File: config.mk
export PLATFORM = ihp-sg13g2
export DESIGN_NAME = shift_issue_stage_flat
export DESIGN_NICKNAME = d
export VERILOG_FILES = /design/src/rtl/shift_pkg.sv /design/src/rtl/shift_issue_stage_if.sv /design/src/rtl/shift_skid_buffer.sv /design/src/rtl/shift_issue_stage.sv /design/src/flat_wrapper.sv
export SDC_FILE = /design/constraint.sdc
export NUM_CORES = 1
export LEC_CHECK = 0
export BUFFER_PORTS_ARGS = -buffer_cell sg13g2_buf_2
export CORE_MARGIN = 17
export CORE_UTILIZATION = 30
export CTS_BUF_LIST = sg13g2_buf_16
export CTS_CLUSTER_DIAMETER = 50
export DETAILED_ROUTE_END_ITERATION = 10
export PLACE_DENSITY = 0.59
export SYNTH_ARGS = -nofsm -noshare
export SYNTH_HDL_FRONTEND = slang
export SYNTH_HIERARCHICAL = 1
export SYNTH_SLANG_ARGS = --single-unit
export TNS_END_PERCENT = 10
File: constraint.sdc
create_clock -name Clock -period 3 [get_ports Clock]
set_input_delay 0.6 -clock Clock [delete_from_list [all_inputs] [get_ports Clock]]
set_output_delay 0.6 -clock Clock [all_outputs]
set_load 0.01 [all_outputs]
File: src/rtl/shift_pkg.sv
// rtl/shift_pkg.sv - shared constants, field positions, entry type and state encoding
package shift_pkg;

  localparam int DATA_W     = 16;
  localparam int SHAMT_W    = 4;
  localparam int REG_ADDR_W = 2;
  localparam int INSTR_W    = 16;

  localparam logic [3:0] OP_RTYPE  = 4'b0000;
  localparam logic [1:0] FUNCT_SLL = 2'b00;
  localparam logic [1:0] FUNCT_SRA = 2'b01;

  localparam int OPC_HI   = 15;
  localparam int OPC_LO   = 12;
  localparam int RS_HI    = 11;
  localparam int RS_LO    = 10;
  localparam int RT_HI    = 9;
  localparam int RT_LO    = 8;
  localparam int RD_HI    = 7;
  localparam int RD_LO    = 6;
  localparam int SHAMT_HI = 5;
  localparam int SHAMT_LO = 2;
  localparam int FUNCT_HI = 1;
  localparam int FUNCT_LO = 0;

  typedef struct packed {
    logic [DATA_W-1:0]     data;
    logic [SHAMT_W-1:0]    shamt;
    logic [1:0]            funct;
    logic [REG_ADDR_W-1:0] rd;
    logic                  illegal;
  } shift_entry_t;

  typedef enum logic [1:0] {
    ST_EMPTY = 2'd0,
    ST_ONE   = 2'd1,
    ST_FULL  = 2'd2
  } skid_state_t;

endpackage

File: src/rtl/shift_issue_stage_if.sv
// rtl/shift_issue_stage_if.sv - issue stage upstream/downstream handshake bundle
interface shift_issue_stage_if
  import shift_pkg::*;
#(
  parameter int CNT_W = 16
);

  logic                  InValid;
  logic                  InReady;
  logic [INSTR_W-1:0]    InInstr;
  logic [DATA_W-1:0]     InRtData;
  logic                  OutValid;
  logic                  OutReady;
  logic [DATA_W-1:0]     Hyrja;
  logic [SHAMT_W-1:0]    Shamt;
  logic [1:0]            Funct;
  logic [REG_ADDR_W-1:0] Rd;
  logic                  Illegal;
  logic [CNT_W-1:0]      IssueCount;

  modport slave (
    input  InValid, InInstr, InRtData, OutReady,
    output InReady, OutValid, Hyrja, Shamt, Funct, Rd, Illegal, IssueCount
  );

  modport master (
    output InValid, InInstr, InRtData, OutReady,
    input  InReady, OutValid, Hyrja, Shamt, Funct, Rd, Illegal, IssueCount
  );

endinterface

File: src/rtl/shift_skid_buffer.sv
// rtl/shift_skid_buffer.sv - two-entry skid buffer; ready depends only on registered state
module shift_skid_buffer
  import shift_pkg::*;
#(
  parameter type T = logic [7:0]
) (
  input  logic clk,
  input  logic rst_n,
  input  logic flush_i,
  input  logic in_valid_i,
  output logic in_ready_o,
  input  T     in_data_i,
  output logic out_valid_o,
  input  logic out_ready_i,
  output T     out_data_o
);

  skid_state_t state_q;
  T            out_q;
  T            skid_q;
  logic        accept;
  logic        issue;

  assign in_ready_o  = (state_q != ST_FULL);
  assign out_valid_o = (state_q != ST_EMPTY);
  assign out_data_o  = out_q;

  // A beat presented alongside a flush is dropped; the issue side is unaffected.
  assign accept = in_valid_i && in_ready_o && !flush_i;
  assign issue  = out_valid_o && out_ready_i;

  always_ff @(posedge clk or negedge rst_n) begin
    if (!rst_n) begin
      state_q <= ST_EMPTY;
      out_q   <= '0;
      skid_q  <= '0;
    end else if (flush_i) begin
      state_q <= ST_EMPTY;
    end else begin
      case (state_q)
        ST_EMPTY: begin
          if (accept) begin
            out_q   <= in_data_i;
            state_q <= ST_ONE;
          end
        end
        ST_ONE: begin
          if (accept && !issue) begin
            skid_q  <= in_data_i;
            state_q <= ST_FULL;
          end else if (accept) begin
            out_q <= in_data_i;
          end else if (issue) begin
            state_q <= ST_EMPTY;
          end
        end
        ST_FULL: begin
          if (issue) begin
            out_q   <= skid_q;
            state_q <= ST_ONE;
          end
        end
        default: state_q <= ST_EMPTY;
      endcase
    end
  end

endmodule

File: src/rtl/shift_issue_stage.sv
// rtl/shift_issue_stage.sv - decodes shift instructions, buffers them and counts legal issues
module shift_issue_stage
  import shift_pkg::*;
#(
  parameter int CNT_W = 16
) (
  input  logic                Clock,
  input  logic                Reset_n,
  input  logic                Flush,
  shift_issue_stage_if.slave  bus
);

  shift_entry_t     in_entry;
  shift_entry_t     out_entry;
  logic [CNT_W-1:0] cnt_q;
  logic [CNT_W-1:0] cnt_d;
  logic             issue;

  // Illegal beats still flow through with their raw fields intact.
  always_comb begin
    in_entry.data    = bus.InRtData;
    in_entry.shamt   = bus.InInstr[SHAMT_HI:SHAMT_LO];
    in_entry.funct   = bus.InInstr[FUNCT_HI:FUNCT_LO];
    in_entry.rd      = bus.InInstr[RD_HI:RD_LO];
    in_entry.illegal = (bus.InInstr[OPC_HI:OPC_LO] != OP_RTYPE) || bus.InInstr[FUNCT_HI];
  end

  shift_skid_buffer #(
    .T (shift_entry_t)
  ) u_skid (
    .clk         (Clock),
    .rst_n       (Reset_n),
    .flush_i     (Flush),
    .in_valid_i  (bus.InValid),
    .in_ready_o  (bus.InReady),
    .in_data_i   (in_entry),
    .out_valid_o (bus.OutValid),
    .out_ready_i (bus.OutReady),
    .out_data_o  (out_entry)
  );

  assign issue = bus.OutValid && bus.OutReady;

  always_comb begin
    cnt_d = cnt_q;
    if (issue && !out_entry.illegal && (cnt_q != {CNT_W{1'b1}})) begin
      cnt_d = cnt_q + CNT_W'(1);
    end
  end

  always_ff @(posedge Clock or negedge Reset_n) begin
    if (!Reset_n) begin
      cnt_q <= '0;
    end else begin
      cnt_q <= cnt_d;
    end
  end

  assign bus.Hyrja      = out_entry.data;
  assign bus.Shamt      = out_entry.shamt;
  assign bus.Funct      = out_entry.funct;
  assign bus.Rd         = out_entry.rd;
  assign bus.Illegal    = out_entry.illegal;
  assign bus.IssueCount = cnt_q;

endmodule

File: src/flat_wrapper.sv
// flat-port wrapper written by rule: the top's interface ports become plain ports
module shift_issue_stage_flat import shift_pkg::*;
#(
  parameter int CNT_W = 16
)
  (Clock, Reset_n, Flush, bus_InValid, bus_InInstr, bus_InRtData, bus_OutReady, bus_InReady, bus_OutValid, bus_Hyrja, bus_Shamt, bus_Funct, bus_Rd, bus_Illegal, bus_IssueCount);
  shift_issue_stage_if #(.CNT_W(CNT_W)) bus_i ();
  input  logic Clock;
  input  logic Reset_n;
  input  logic Flush;
  input wire logic [$bits(bus_i.InValid)-1:0] bus_InValid;
  input wire logic [$bits(bus_i.InInstr)-1:0] bus_InInstr;
  input wire logic [$bits(bus_i.InRtData)-1:0] bus_InRtData;
  input wire logic [$bits(bus_i.OutReady)-1:0] bus_OutReady;
  output wire logic [$bits(bus_i.InReady)-1:0] bus_InReady;
  output wire logic [$bits(bus_i.OutValid)-1:0] bus_OutValid;
  output wire logic [$bits(bus_i.Hyrja)-1:0] bus_Hyrja;
  output wire logic [$bits(bus_i.Shamt)-1:0] bus_Shamt;
  output wire logic [$bits(bus_i.Funct)-1:0] bus_Funct;
  output wire logic [$bits(bus_i.Rd)-1:0] bus_Rd;
  output wire logic [$bits(bus_i.Illegal)-1:0] bus_Illegal;
  output wire logic [$bits(bus_i.IssueCount)-1:0] bus_IssueCount;
  assign bus_i.InValid = bus_InValid;
  assign bus_i.InInstr = bus_InInstr;
  assign bus_i.InRtData = bus_InRtData;
  assign bus_i.OutReady = bus_OutReady;
  assign bus_InReady = bus_i.InReady;
  assign bus_OutValid = bus_i.OutValid;
  assign bus_Hyrja = bus_i.Hyrja;
  assign bus_Shamt = bus_i.Shamt;
  assign bus_Funct = bus_i.Funct;
  assign bus_Rd = bus_i.Rd;
  assign bus_Illegal = bus_i.Illegal;
  assign bus_IssueCount = bus_i.IssueCount;
  shift_issue_stage #(.CNT_W(CNT_W)) u_core (.Clock(Clock), .Reset_n(Reset_n), .Flush(Flush), .bus(bus_i));
endmodule
Word-level counts from Yosys, hierarchy flattened

Index checks and enable logic that the tools add are counted.

Register bits: 68
Input port bits: 37
Output and inout port bits: 43
Logic and storage cells: 52

$add $sub $neg: 1
Eq/ne operators: 10
Multiplexer cells: 11
Bitwise logic cells: 1
Reduce and logical (&&, ||, !) cells: 17

Operators with widths:

| cell                  | count |
|---|---|
| $mux 25               | 3 |
| $pmux 25 s3           | 1 |
| $add 16x1->16 const B | 1 |
| $ne 16x16->1 const B  | 1 |
| $mux 2                | 6 |
| $reduce_and 4->1      | 2 |
| $logic_and 1x1->1     | 6 |
| $pmux 2 s3            | 1 |
| $ne 2x2->1 const B    | 2 |
| $ne 4x3->1 const B    | 1 |
| $ne 4x4->1 const B    | 1 |
| $reduce_bool 4->1     | 1 |
| $logic_not 1->1       | 3 |
| $ne 3x2->1 const B    | 1 |
| $ne 3x3->1 const B    | 1 |
| $reduce_and 3->1      | 1 |
| $reduce_bool 3->1     | 1 |
| $eq 2x1->1 const B    | 1 |
| $eq 2x2->1 const B    | 1 |
| $logic_not 2->1       | 1 |
| $ne 2x1->1 const B    | 1 |
| $reduce_bool 2->1     | 1 |
| $logic_or 1x1->1      | 1 |
| $not 1->1             | 1 |

Depth between registers and ports, before layout

Gate-level depths: netlist (run 1).

Depth after elaboration: 7
Gate-level depth with buffers: 6
Depth with buffers taken out: 5

By module

The synthesis (run 1) kept the hierarchy.

By module, submodules not included:

| module            | times used | cells each | area each (µm²) | sequential area each (µm²) |
|---|---|---|---|---|
| shift_skid_buffer | 1          | 151        | 4,204.0         | 2,547.4 |
| shift_issue_stage | 1          | 82         | 1,422.5         | 783.8 |

Worst setup path before layout (run 1)

No wires, ideal clock.

Path type: in2reg
Start: input port bus_OutReady
End: register u_core.cnt_q[14], in the netlist u_core/bus.IssueCount[14]
Library setup time: 0.122 ns
Arrival: 1.349 ns
Data required time: 2.878 ns
Slack: 1.529 ns
Stages: 5
Path buffers: 1
Cell sequence: nand3b_1 -> buf_1 -> or4_2 -> nor3_2 -> mux2_1

Word-level cells in the longest chain between the ends: 3

Ends and longest elaborated chain:

| item                            | line                    | source |
|---|---|---|
| start, declared                 | flat_wrapper.sv:14      | `input wire logic [$bits(bus_i.OutReady)-1:0] bus_OutReady;` |
| $logic_and 1x1->1               | shift_issue_stage.sv:42 | `assign issue = bus.OutValid && bus.OutReady;` |
| $logic_and 1x1->1 (2 in series) | shift_issue_stage.sv:46 | `if (issue && !out_entry.illegal && (cnt_q != {CNT_W{1'b1}})) begin` |
| end signal, assigned            | shift_issue_stage.sv:55 | `cnt_q <= cnt_d;` |
| end, declared                   | shift_issue_stage.sv:15 | `logic [CNT_W-1:0] cnt_q;` |

Every way passes these cells.
A chain may end at the register's enable or synchronous reset.

Worst setup path after layout (run 1)

Start: input port bus_InValid
End: register u_core/u_skid/skid_q[16] (netlist bit)

Word-level cells in the longest chain between the ends: 4

Ends and longest elaborated chain:

| item                              | line                    | source |
|---|---|---|
| start, declared                   | flat_wrapper.sv:11      | `input wire logic [$bits(bus_i.InValid)-1:0] bus_InValid;` |
| $logic_and 1x1->1 (2 in series)   | shift_skid_buffer.sv:29 | `assign accept = in_valid_i && in_ready_o && !flush_i;` |
| $logic_and 1x1->1                 | shift_skid_buffer.sv:48 | `if (accept && !issue) begin` |
| $reduce_and 3->1 (no source line) | n/a                     |  |
| end signal, assigned              | shift_skid_buffer.sv:49 | `skid_q <= in_data_i;` |
| end, declared                     | shift_skid_buffer.sv:20 | `T skid_q;` |

Every way passes these cells.

==> results.yml, run 1 <==
outcome:
  status: "finished, violations left"
  violations: "max-fanout violations"
sta:
  finalHoldViolations: 0
  fin_crit_sh_pct: 58.23
  drv_fanout: 1
  setup-tns-final_ps: 0
  max_slew_margin_pct: 85.98
  grt_setup_unrepaired: "no"
  slew_violations: 0
  finalSetupViolCount: 0
  min_period_ps: 1747
  worst_pin_slew_ps: 351.4
  fmax_ghz: 0.5725
  skew_ps: 3.082
  worst_slack_ps: 1253
synthesis:
  synth_nets: 270
  synth_area_per_cell_um2: 24.15
  yosys_most_used_dff: "dfrbpq_1"
  yosysUniqueCellTypes: 32
  yosys_warnings: 5
  netlist_instances: 233
  ys_ff_latch: 68
  synth_seq_area_share_pct: 59.21
  syn-cell-area_um2: 5626
final_layout:
  drive_above_1_share_pct: 29.51
  final_cells: 349
  layout.nets: 376
  layout_common_cells: "buf_2 (75), mux2_1 (72), dfrbpq_1 (68), inv_1 (20), buf_1 (20)"
  final_common_cell: "buf_2"
  syn_to_final_growth_pct: 27.06
  n_antenna_cell: 0
  fill_cells: 1108
pwr:
  ir_worst_vdd_mv: 4.074
  leakage_nw: 729.8
  power_per_cell_area_nw_per_um2: 408.1
  p_total_mw: 2.917
die:
  rows: 35
  die-area_um2: 29220
  die_w_um: 171.0
  core_area_um2: 18040
  n_tap_cell: 0
  ios: 80
  dieHeight_um: 171.0
  initial_core_util_pct: 31.20
place:
  gp_congestion: 0.5234
  portBuffers: 75
  pre_cts_ws_ps: 996.1
  dp_hpwl_mm: 7.550
  dp.cells: 320
clock_network:
  clkTransAtPathRegs_ps: 20
  cts-root-buf: "buf_16"
  clock-sinks: 68
  htreeDepth: 4
  ctsLongestPathBuffers: 2
  cts_setup_buffers: 0
  cts_tree: "built"
  cts_inserted_buffers: 17
  cts-resized-gates: 0
  cts_hold_buf: 0
  clock_latency_ps: 210
route:
  dr_total_vias: 2004
  dr.pass1.iters: 4
  first_iter_violations: 90
  drt-wirelength-per-cell_um: 28.69
  via_per_inst: 5.742
  ant_nets: 0
  routed_wl_mm: 10.01
  route.detailed.drc: 0
grt:
  grt_max_degree: 17
  grt_pass1_wl_mm: 15.40
  grt_pass1_vias: 2278
  grt_usage_pct: 4.843
  antenna_found_initial: 0
  grt_overflow_total: 0
worst_setup_path:
  cp_data_arrival_time_ps: 1840
  crit_path_start: "bus_InValid"
  end_kind: "flop"
  crit_chain: "buf_2 > nor2b_2 > nand2_1 > nor2_2 > buf_1 > buf_1 > mux2_1"
  cp_data_required_time_ps: 3090
  max_stage_delay_ps: 290
  critPathSlowestCell: "buf_1"
  rr_startpoint: "u_core/u_skid/state_q[1]"
  crit_top_cell: "buf_1"
  start_kind: "primary input"
  crit_fanout: 8
  worstSetupPathType: "primary input to flop"
hold_path:
  hold_class: "flop to flop"
  hold_start: "u_core/bus.IssueCount[12]"
job:
  cap_violations: 0
==> cell usage after synthesis (3+ instances only) <==
cell / instances / area [µm²]
buf_8: 4 / 94.35
mux2_1: 72 / 1306
dfrbpq_1: 68 / 3331
nand4_1: 3 / 32.66
nor3_1: 7 / 63.50
inv_1: 8 / 43.55
nand2_1: 5 / 36.29
nor2_1: 15 / 108.9
and2_1: 4 / 36.29
mux2_2: 5 / 99.79
a21oi_1: 11 / 99.79
nor2b_1: 3 / 27.22
==> layout make-up <==
class	count	area (µm²)	area share (%)
clock buffer	17	771.1	10.79
clock inverter	12	65.32	0.9137
inverter	8	43.55	0.6091
multi-input combinational	149	2112	29.54
sequential	68	3331	46.60
timing repair buffer	95	825.6	11.55
==> final timing paths <==
kind | endpoint | slack [ps] | depth (start not counted)
max | u_core/u_skid/skid_q[16] | 1250 | 7
min | u_core/bus.IssueCount[12] | 290 | 1
max reg2reg | u_core/u_skid/skid_q[16] | 1550 | 6
min reg2reg | u_core/bus.IssueCount[12] | 290 | 1
max in group asynchronous | u_core/bus.IssueCount[11] | 1670 | 4
min in group asynchronous | u_core/u_skid/skid_q[19] | 620 | 1
==> kinds of logic after synthesis <==
group	count (synthesis)	synth area share, %
xor gates and xnor gates	4	1.032
DFF	68	59.21
AOI/OAI and AO/OA	17	3.064
muxes	77	24.99
buffers and inverters	16	3.257
and+or+nand+nor	51	8.449
==> stage by stage <==
step,hold slack (ps),instance area (µm²),utilization [%]
6_report,289.9,7149,39.64
5_1_grt,321.9,7149,39.64
4_1_cts,291.8,7149,39.64
3_5_place_dp,285.2,6312,35.00
3_3_place_gp,281.4,6312,35.00
2_1_floorplan,291.2,5626,-
==> sequential cells by signal, summed over array words and instances, names as in the netlist <==
| name | count |
|---|---|
| u_core/bus.IssueCount | 16 |
| u_core/u_skid/skid_q | 25 |
| u_core/u_skid/state_q | 2 |
| u_core/u_skid/out_data_o | 25 |
==> worst max-delay path, delay by kind of cell <==
kind | cells | cell delay (ps)
buffers and inverters | 3 | 640
and+or+nand+nor | 3 | 370
muxes | 1 | 210
==> power by group <==
part | internal [mW] | switching (mW)
clock | 0.828 | 0.328
sequential | 1.44 | 0.0621
combinational | 0.158 | 0.0960
total | 2.43 | 0.486
==> per-layer routing <==
layer | vias up | wire length (µm) | track usage [%]
Metal4 | 0 | 65 | 0
Metal2 | 885 | 4842 | 10.35
Metal5 | - | 0 | 0
Metal1 | 1105 | - | -
Metal3 | 14 | 5106 | 9.100
No activity file was read; power rests on OpenSTA's default activity.
==> run 2: changes to the inputs <==
clock period = 1.8 ns   (was 3 ns; I/O delays follow)
==> results.yml, run 2 (synthesized netlist as in run 1, its figures left out) <==
pwr:
  p_total_mw: 4.863
  leakage_nw: 728.8
  p_int_mw: 4.052
  power_per_cell_area_nw_per_um2: 675.3
  ir_worst_vdd_mv: 6.341
  switching_share_pct: 16.66
  seqPwrFrac_pct: 51.6
  pwr-share-clk_pct: 39.6
  combPwrFrac_pct: 8.8
  switchingPower_mw: 0.8103
final_layout:
  utilization_pct: 39.93
  final_common_cell: "buf_2"
  layout_common_cells: "buf_2 (80), mux2_1 (72), dfrbpq_1 (68), buf_1 (21), inv_1 (20)"
  final_cells: 355
  drive_above_1_share_pct: 30.42
  final_area_um2: 7201
  n_antenna_cell: 0
  layout.nets: 382
  syn_to_final_growth_pct: 27.99
sta:
  fmax_ghz: 0.6926
  skew_ps: 3.908
  worst_slack_ps: 356.2
  worst_pin_slew_ps: 365.4
  setup-tns-final_ps: 0
  holdWs_ps: 286.8
  grt_setup_unrepaired: "no"
  min_period_ps: 1444
  finalHoldViolations: 0
  fin_crit_sh_pct: 80.21
  drv_fanout: 1
  max_slew_margin_pct: 85.43
  finalSetupViolCount: 0
  slew_violations: 0
place:
  portBuffers: 75
  pre_cts_ws_ps: 326.8
  dp.cells: 326
  gp_congestion: 0.5249
  dp_hpwl_mm: 7.753
  postPlaceCellArea_um2: 6365
worst_setup_path:
  cp_data_required_time_ps: 1440
  start_kind: "flop"
  worstSetupPathType: "flop to output port"
  end_kind: "output port"
  crit_fanout: 8
  ff2ff_path_depth: 4
  cp_data_arrival_time_ps: 1080
route:
  wl_metal4_um: 41
  ant_nets: 0
  metal2_length_mm: 5.205
  routed_wl_mm: 10.19
  via_per_inst: 5.608
  drt-wirelength-per-cell_um: 28.71
  wl_metal3_mm: 4.946
  dr_total_vias: 1991
  first_iter_violations: 69
  route.detailed.drc: 0
  dr.pass1.iters: 4
clock_network:
  cts_inserted_buffers: 17
  cts_tree: "built"
  cts_hold_buf: 0
  ctsLongestPathBuffers: 2
  clock_latency_ps: 210
  clock-sinks: 68
  htreeDepth: 4
  cts_setup_buffers: 0
  clkTransAtPathRegs_ps: 20
  cts-resized-gates: 0
  cts-root-buf: "buf_16"
die:
  core_area_um2: 18040
  die-area_um2: 29220
  rows: 35
  initial_core_util_pct: 31.20
  n_tap_cell: 0
  die_w_um: 171.0
  dieHeight_um: 171.0
  ios: 80
outcome:
  violations: "max-fanout violations"
  status: "finished, violations left"
grt:
  grt_max_degree: 17
  grt_pass1_vias: 2318
  grt_usage_pct: 4.877
  grt_pass1_wl_mm: 15.54
  grt_overflow_total: 0
  antenna_found_initial: 0
hold_path:
  hold_class: "primary input to flop"
  holdPathStages: 2
job:
  cap_violations: 0
## run 2: worst max-delay path: stages, from the launching register on
cell      delay, ps
dfrbpq_1        230
nand2_1         310
buf_2           230
buf_2           110
## run 2: layout make-up
type                    instances  area [µm²]
repair buffers                101       878.2
clock buffers                  17       771.1
inverters                       8       43.55
clock inverters                12       65.32
multi-input cells             149        2112
fillers                      1090       10830
flip-flops and latches         68        3331
## run 2: routing by layer
metal	vias to the layer above	GRT usage, %	part of all wire (%)
Metal5	-	0	0
Metal1	1114	-	-
Metal2	867	10.92	51
Metal4	0	0	0.40
Metal3	10	8.773	49
## run 2: worst paths after layout
check	slack, ps	startpoint	to
worst max-delay path	360	u_core/u_skid/state_q[1]	bus_InReady
worst min-delay path	290	Flush	u_core/u_skid/state_q[0]
worst min register to register	300	u_core/bus.IssueCount[3]	u_core/bus.IssueCount[3]
worst max register to register	560	u_core/bus.IssueCount[2]	u_core/bus.IssueCount[14]
min in group asynchronous	360	Reset_n	u_core/u_skid/skid_q[19]
max in group asynchronous	950	Reset_n	u_core/u_skid/skid_q[23]
## run 2: power groups by stage
| stage | Combinational, mW | Sequential (mW) | Clock, mW |
|---|---|---|---|
| 2_1_floorplan | 0.229 | 2.52 | 0 |
| 3_3_place_gp | 0.430 | 2.52 | 0 |
| 3_5_place_dp | 0.444 | 2.52 | 0 |
| 4_1_cts | 0.440 | 2.51 | 1.95 |
| 5_1_grt | 0.473 | 2.54 | 2.02 |
| 6_report | 0.429 | 2.51 | 1.92 |
==> run 3: changes to the inputs <==
clock period = 1.5 ns   (was 1.8 ns; I/O delays follow)
==> results.yml, run 3 (synthesized netlist as in run 1, its figures left out) <==
outcome:
  status: "finished, violations left"
  violations: "max-fanout violations"
place:
  pre_cts_ws_ps: 161.1
  dp_hpwl_mm: 7.775
  dp.cells: 328
  gp_congestion: 0.5285
  postPlaceCellArea_um2: 6401
  portBuffers: 75
sta:
  holdWs_ps: 228.5
  worst_pin_slew_ps: 251.8
  skew_ps: 12.48
  fin_crit_sh_pct: 87.96
  setup-tns-final_ps: 0
  grt_setup_unrepaired: "no"
  finalHoldViolations: 0
  fmax_ghz: 0.7579
  slew_violations: 0
  drv_fanout: 1
  finalSetupViolCount: 0
  max_slew_margin_pct: 89.96
  worst_slack_ps: 180.6
  min_period_ps: 1319
clock_network:
  cts-root-buf: "buf_16"
  cts_inserted_buffers: 17
  clock-sinks: 68
  htreeDepth: 4
  clkTransAtPathRegs_ps: 20
  cts_hold_buf: 0
  cts-resized-gates: 0
  clock_latency_ps: 220
  cts_tree: "built"
  ctsLongestPathBuffers: 2
  cts_setup_buffers: 0
die:
  initial_core_util_pct: 31.20
  die-area_um2: 29220
  rows: 35
  core_area_um2: 18040
  ios: 80
  die_w_um: 171.0
  n_tap_cell: 0
  dieHeight_um: 171.0
final_layout:
  n_antenna_cell: 0
  final_area_um2: 7238
  multi_input_area_um2: 2112
  syn_to_final_growth_pct: 28.64
  layout_common_cells: "buf_2 (83), mux2_1 (72), dfrbpq_1 (68), inv_1 (20), buf_1 (19)"
  utilization_pct: 40.13
  register_area_um2: 3331
  final_cells: 357
  final_common_cell: "buf_2"
  drive_above_1_share_pct: 31.37
  layout.nets: 384
  fill_cells: 1099
worst_setup_path:
  crit_fanout: 8
  cp_data_required_time_ps: 1200
  cp_data_arrival_time_ps: 1020
  end_kind: "output port"
  worstSetupPathType: "flop to output port"
  start_kind: "flop"
route:
  first_iter_violations: 60
  routed_wl_mm: 10.08
  ant_nets: 0
  metal2_length_mm: 4.940
  dr.pass1.iters: 4
  wl_metal3_mm: 5.108
  wl_metal4_um: 26
  via_per_inst: 5.782
  dr_total_vias: 2064
  drt-wirelength-per-cell_um: 28.22
  topRoutingLayerUsed: "Metal4"
  route.detailed.drc: 0
pwr:
  pwr-share-clk_pct: 39.5
  switching_share_pct: 16.45
  combPwrFrac_pct: 8.8
  p_int_mw: 4.863
  power_per_cell_area_nw_per_um2: 804.3
  ir_worst_vdd_mv: 9.076
  switchingPower_mw: 0.9574
  leakage_nw: 726.8
  p_total_mw: 5.821
  seqPwrFrac_pct: 51.7
grt:
  grt_usage_pct: 4.928
  grt_overflow_total: 0
  grt_pass1_wl_mm: 15.75
  grt_pass1_vias: 2383
  antenna_found_initial: 0
  grt_max_degree: 17
job:
  cap_violations: 0
hold_path:
  hold_class: "primary input to flop"
run 3: cell type report:
| class | instances | share of cell area (%) |
|---|---|---|
| flip-flops and latches | 68 | 46.03 |
| multi-input cells | 149 | 29.18 |
| repair buffers | 103 | 12.63 |
| clock buffers | 17 | 10.65 |
| clock inverters | 12 | 0.9025 |
| inverters | 8 | 0.6017 |
run 3: worst max-delay path, stage by stage, from the launching register on:
cell	delay, ps
dfrbpq_1	210
inv_1	60
nand2_1	70
buf_2	170
buf_2	190
buf_2	120
run 3: power groups by stage:
stage / Clock [mW] / Sequential, mW / Combinational [mW]
6_report: 2.30 / 3.01 / 0.514
5_1_grt: 2.42 / 3.04 / 0.570
4_1_cts: 2.34 / 3.02 / 0.528
3_5_place_dp: 0 / 3.03 / 0.532
3_3_place_gp: 0 / 3.03 / 0.517
2_1_floorplan: 0 / 3.03 / 0.275
run 3: final timing paths:
kind                                                start                          end  slack (ps)  cells after the start
worst max register to register   u_core/bus.IssueCount[7]    u_core/bus.IssueCount[14]         280                      4
max in group asynchronous                         Reset_n  u_core/u_skid/out_data_o[6]         700                      3
min in group asynchronous                         Reset_n     u_core/u_skid/skid_q[14]         340                      1
worst max-delay path             u_core/u_skid/state_q[0]                  bus_InReady         180                      5
worst min-delay path                                Flush     u_core/u_skid/state_q[0]         230                      2
worst min register to register  u_core/bus.IssueCount[12]    u_core/bus.IssueCount[12]         290                      1
run 3: layer usage:
layer / vias to the layer above / track usage [%]
Metal1: 1119 / -
Metal2: 935 / 10.91
Metal3: 10 / 8.967
Metal4: 0 / 0
Metal5: - / 0
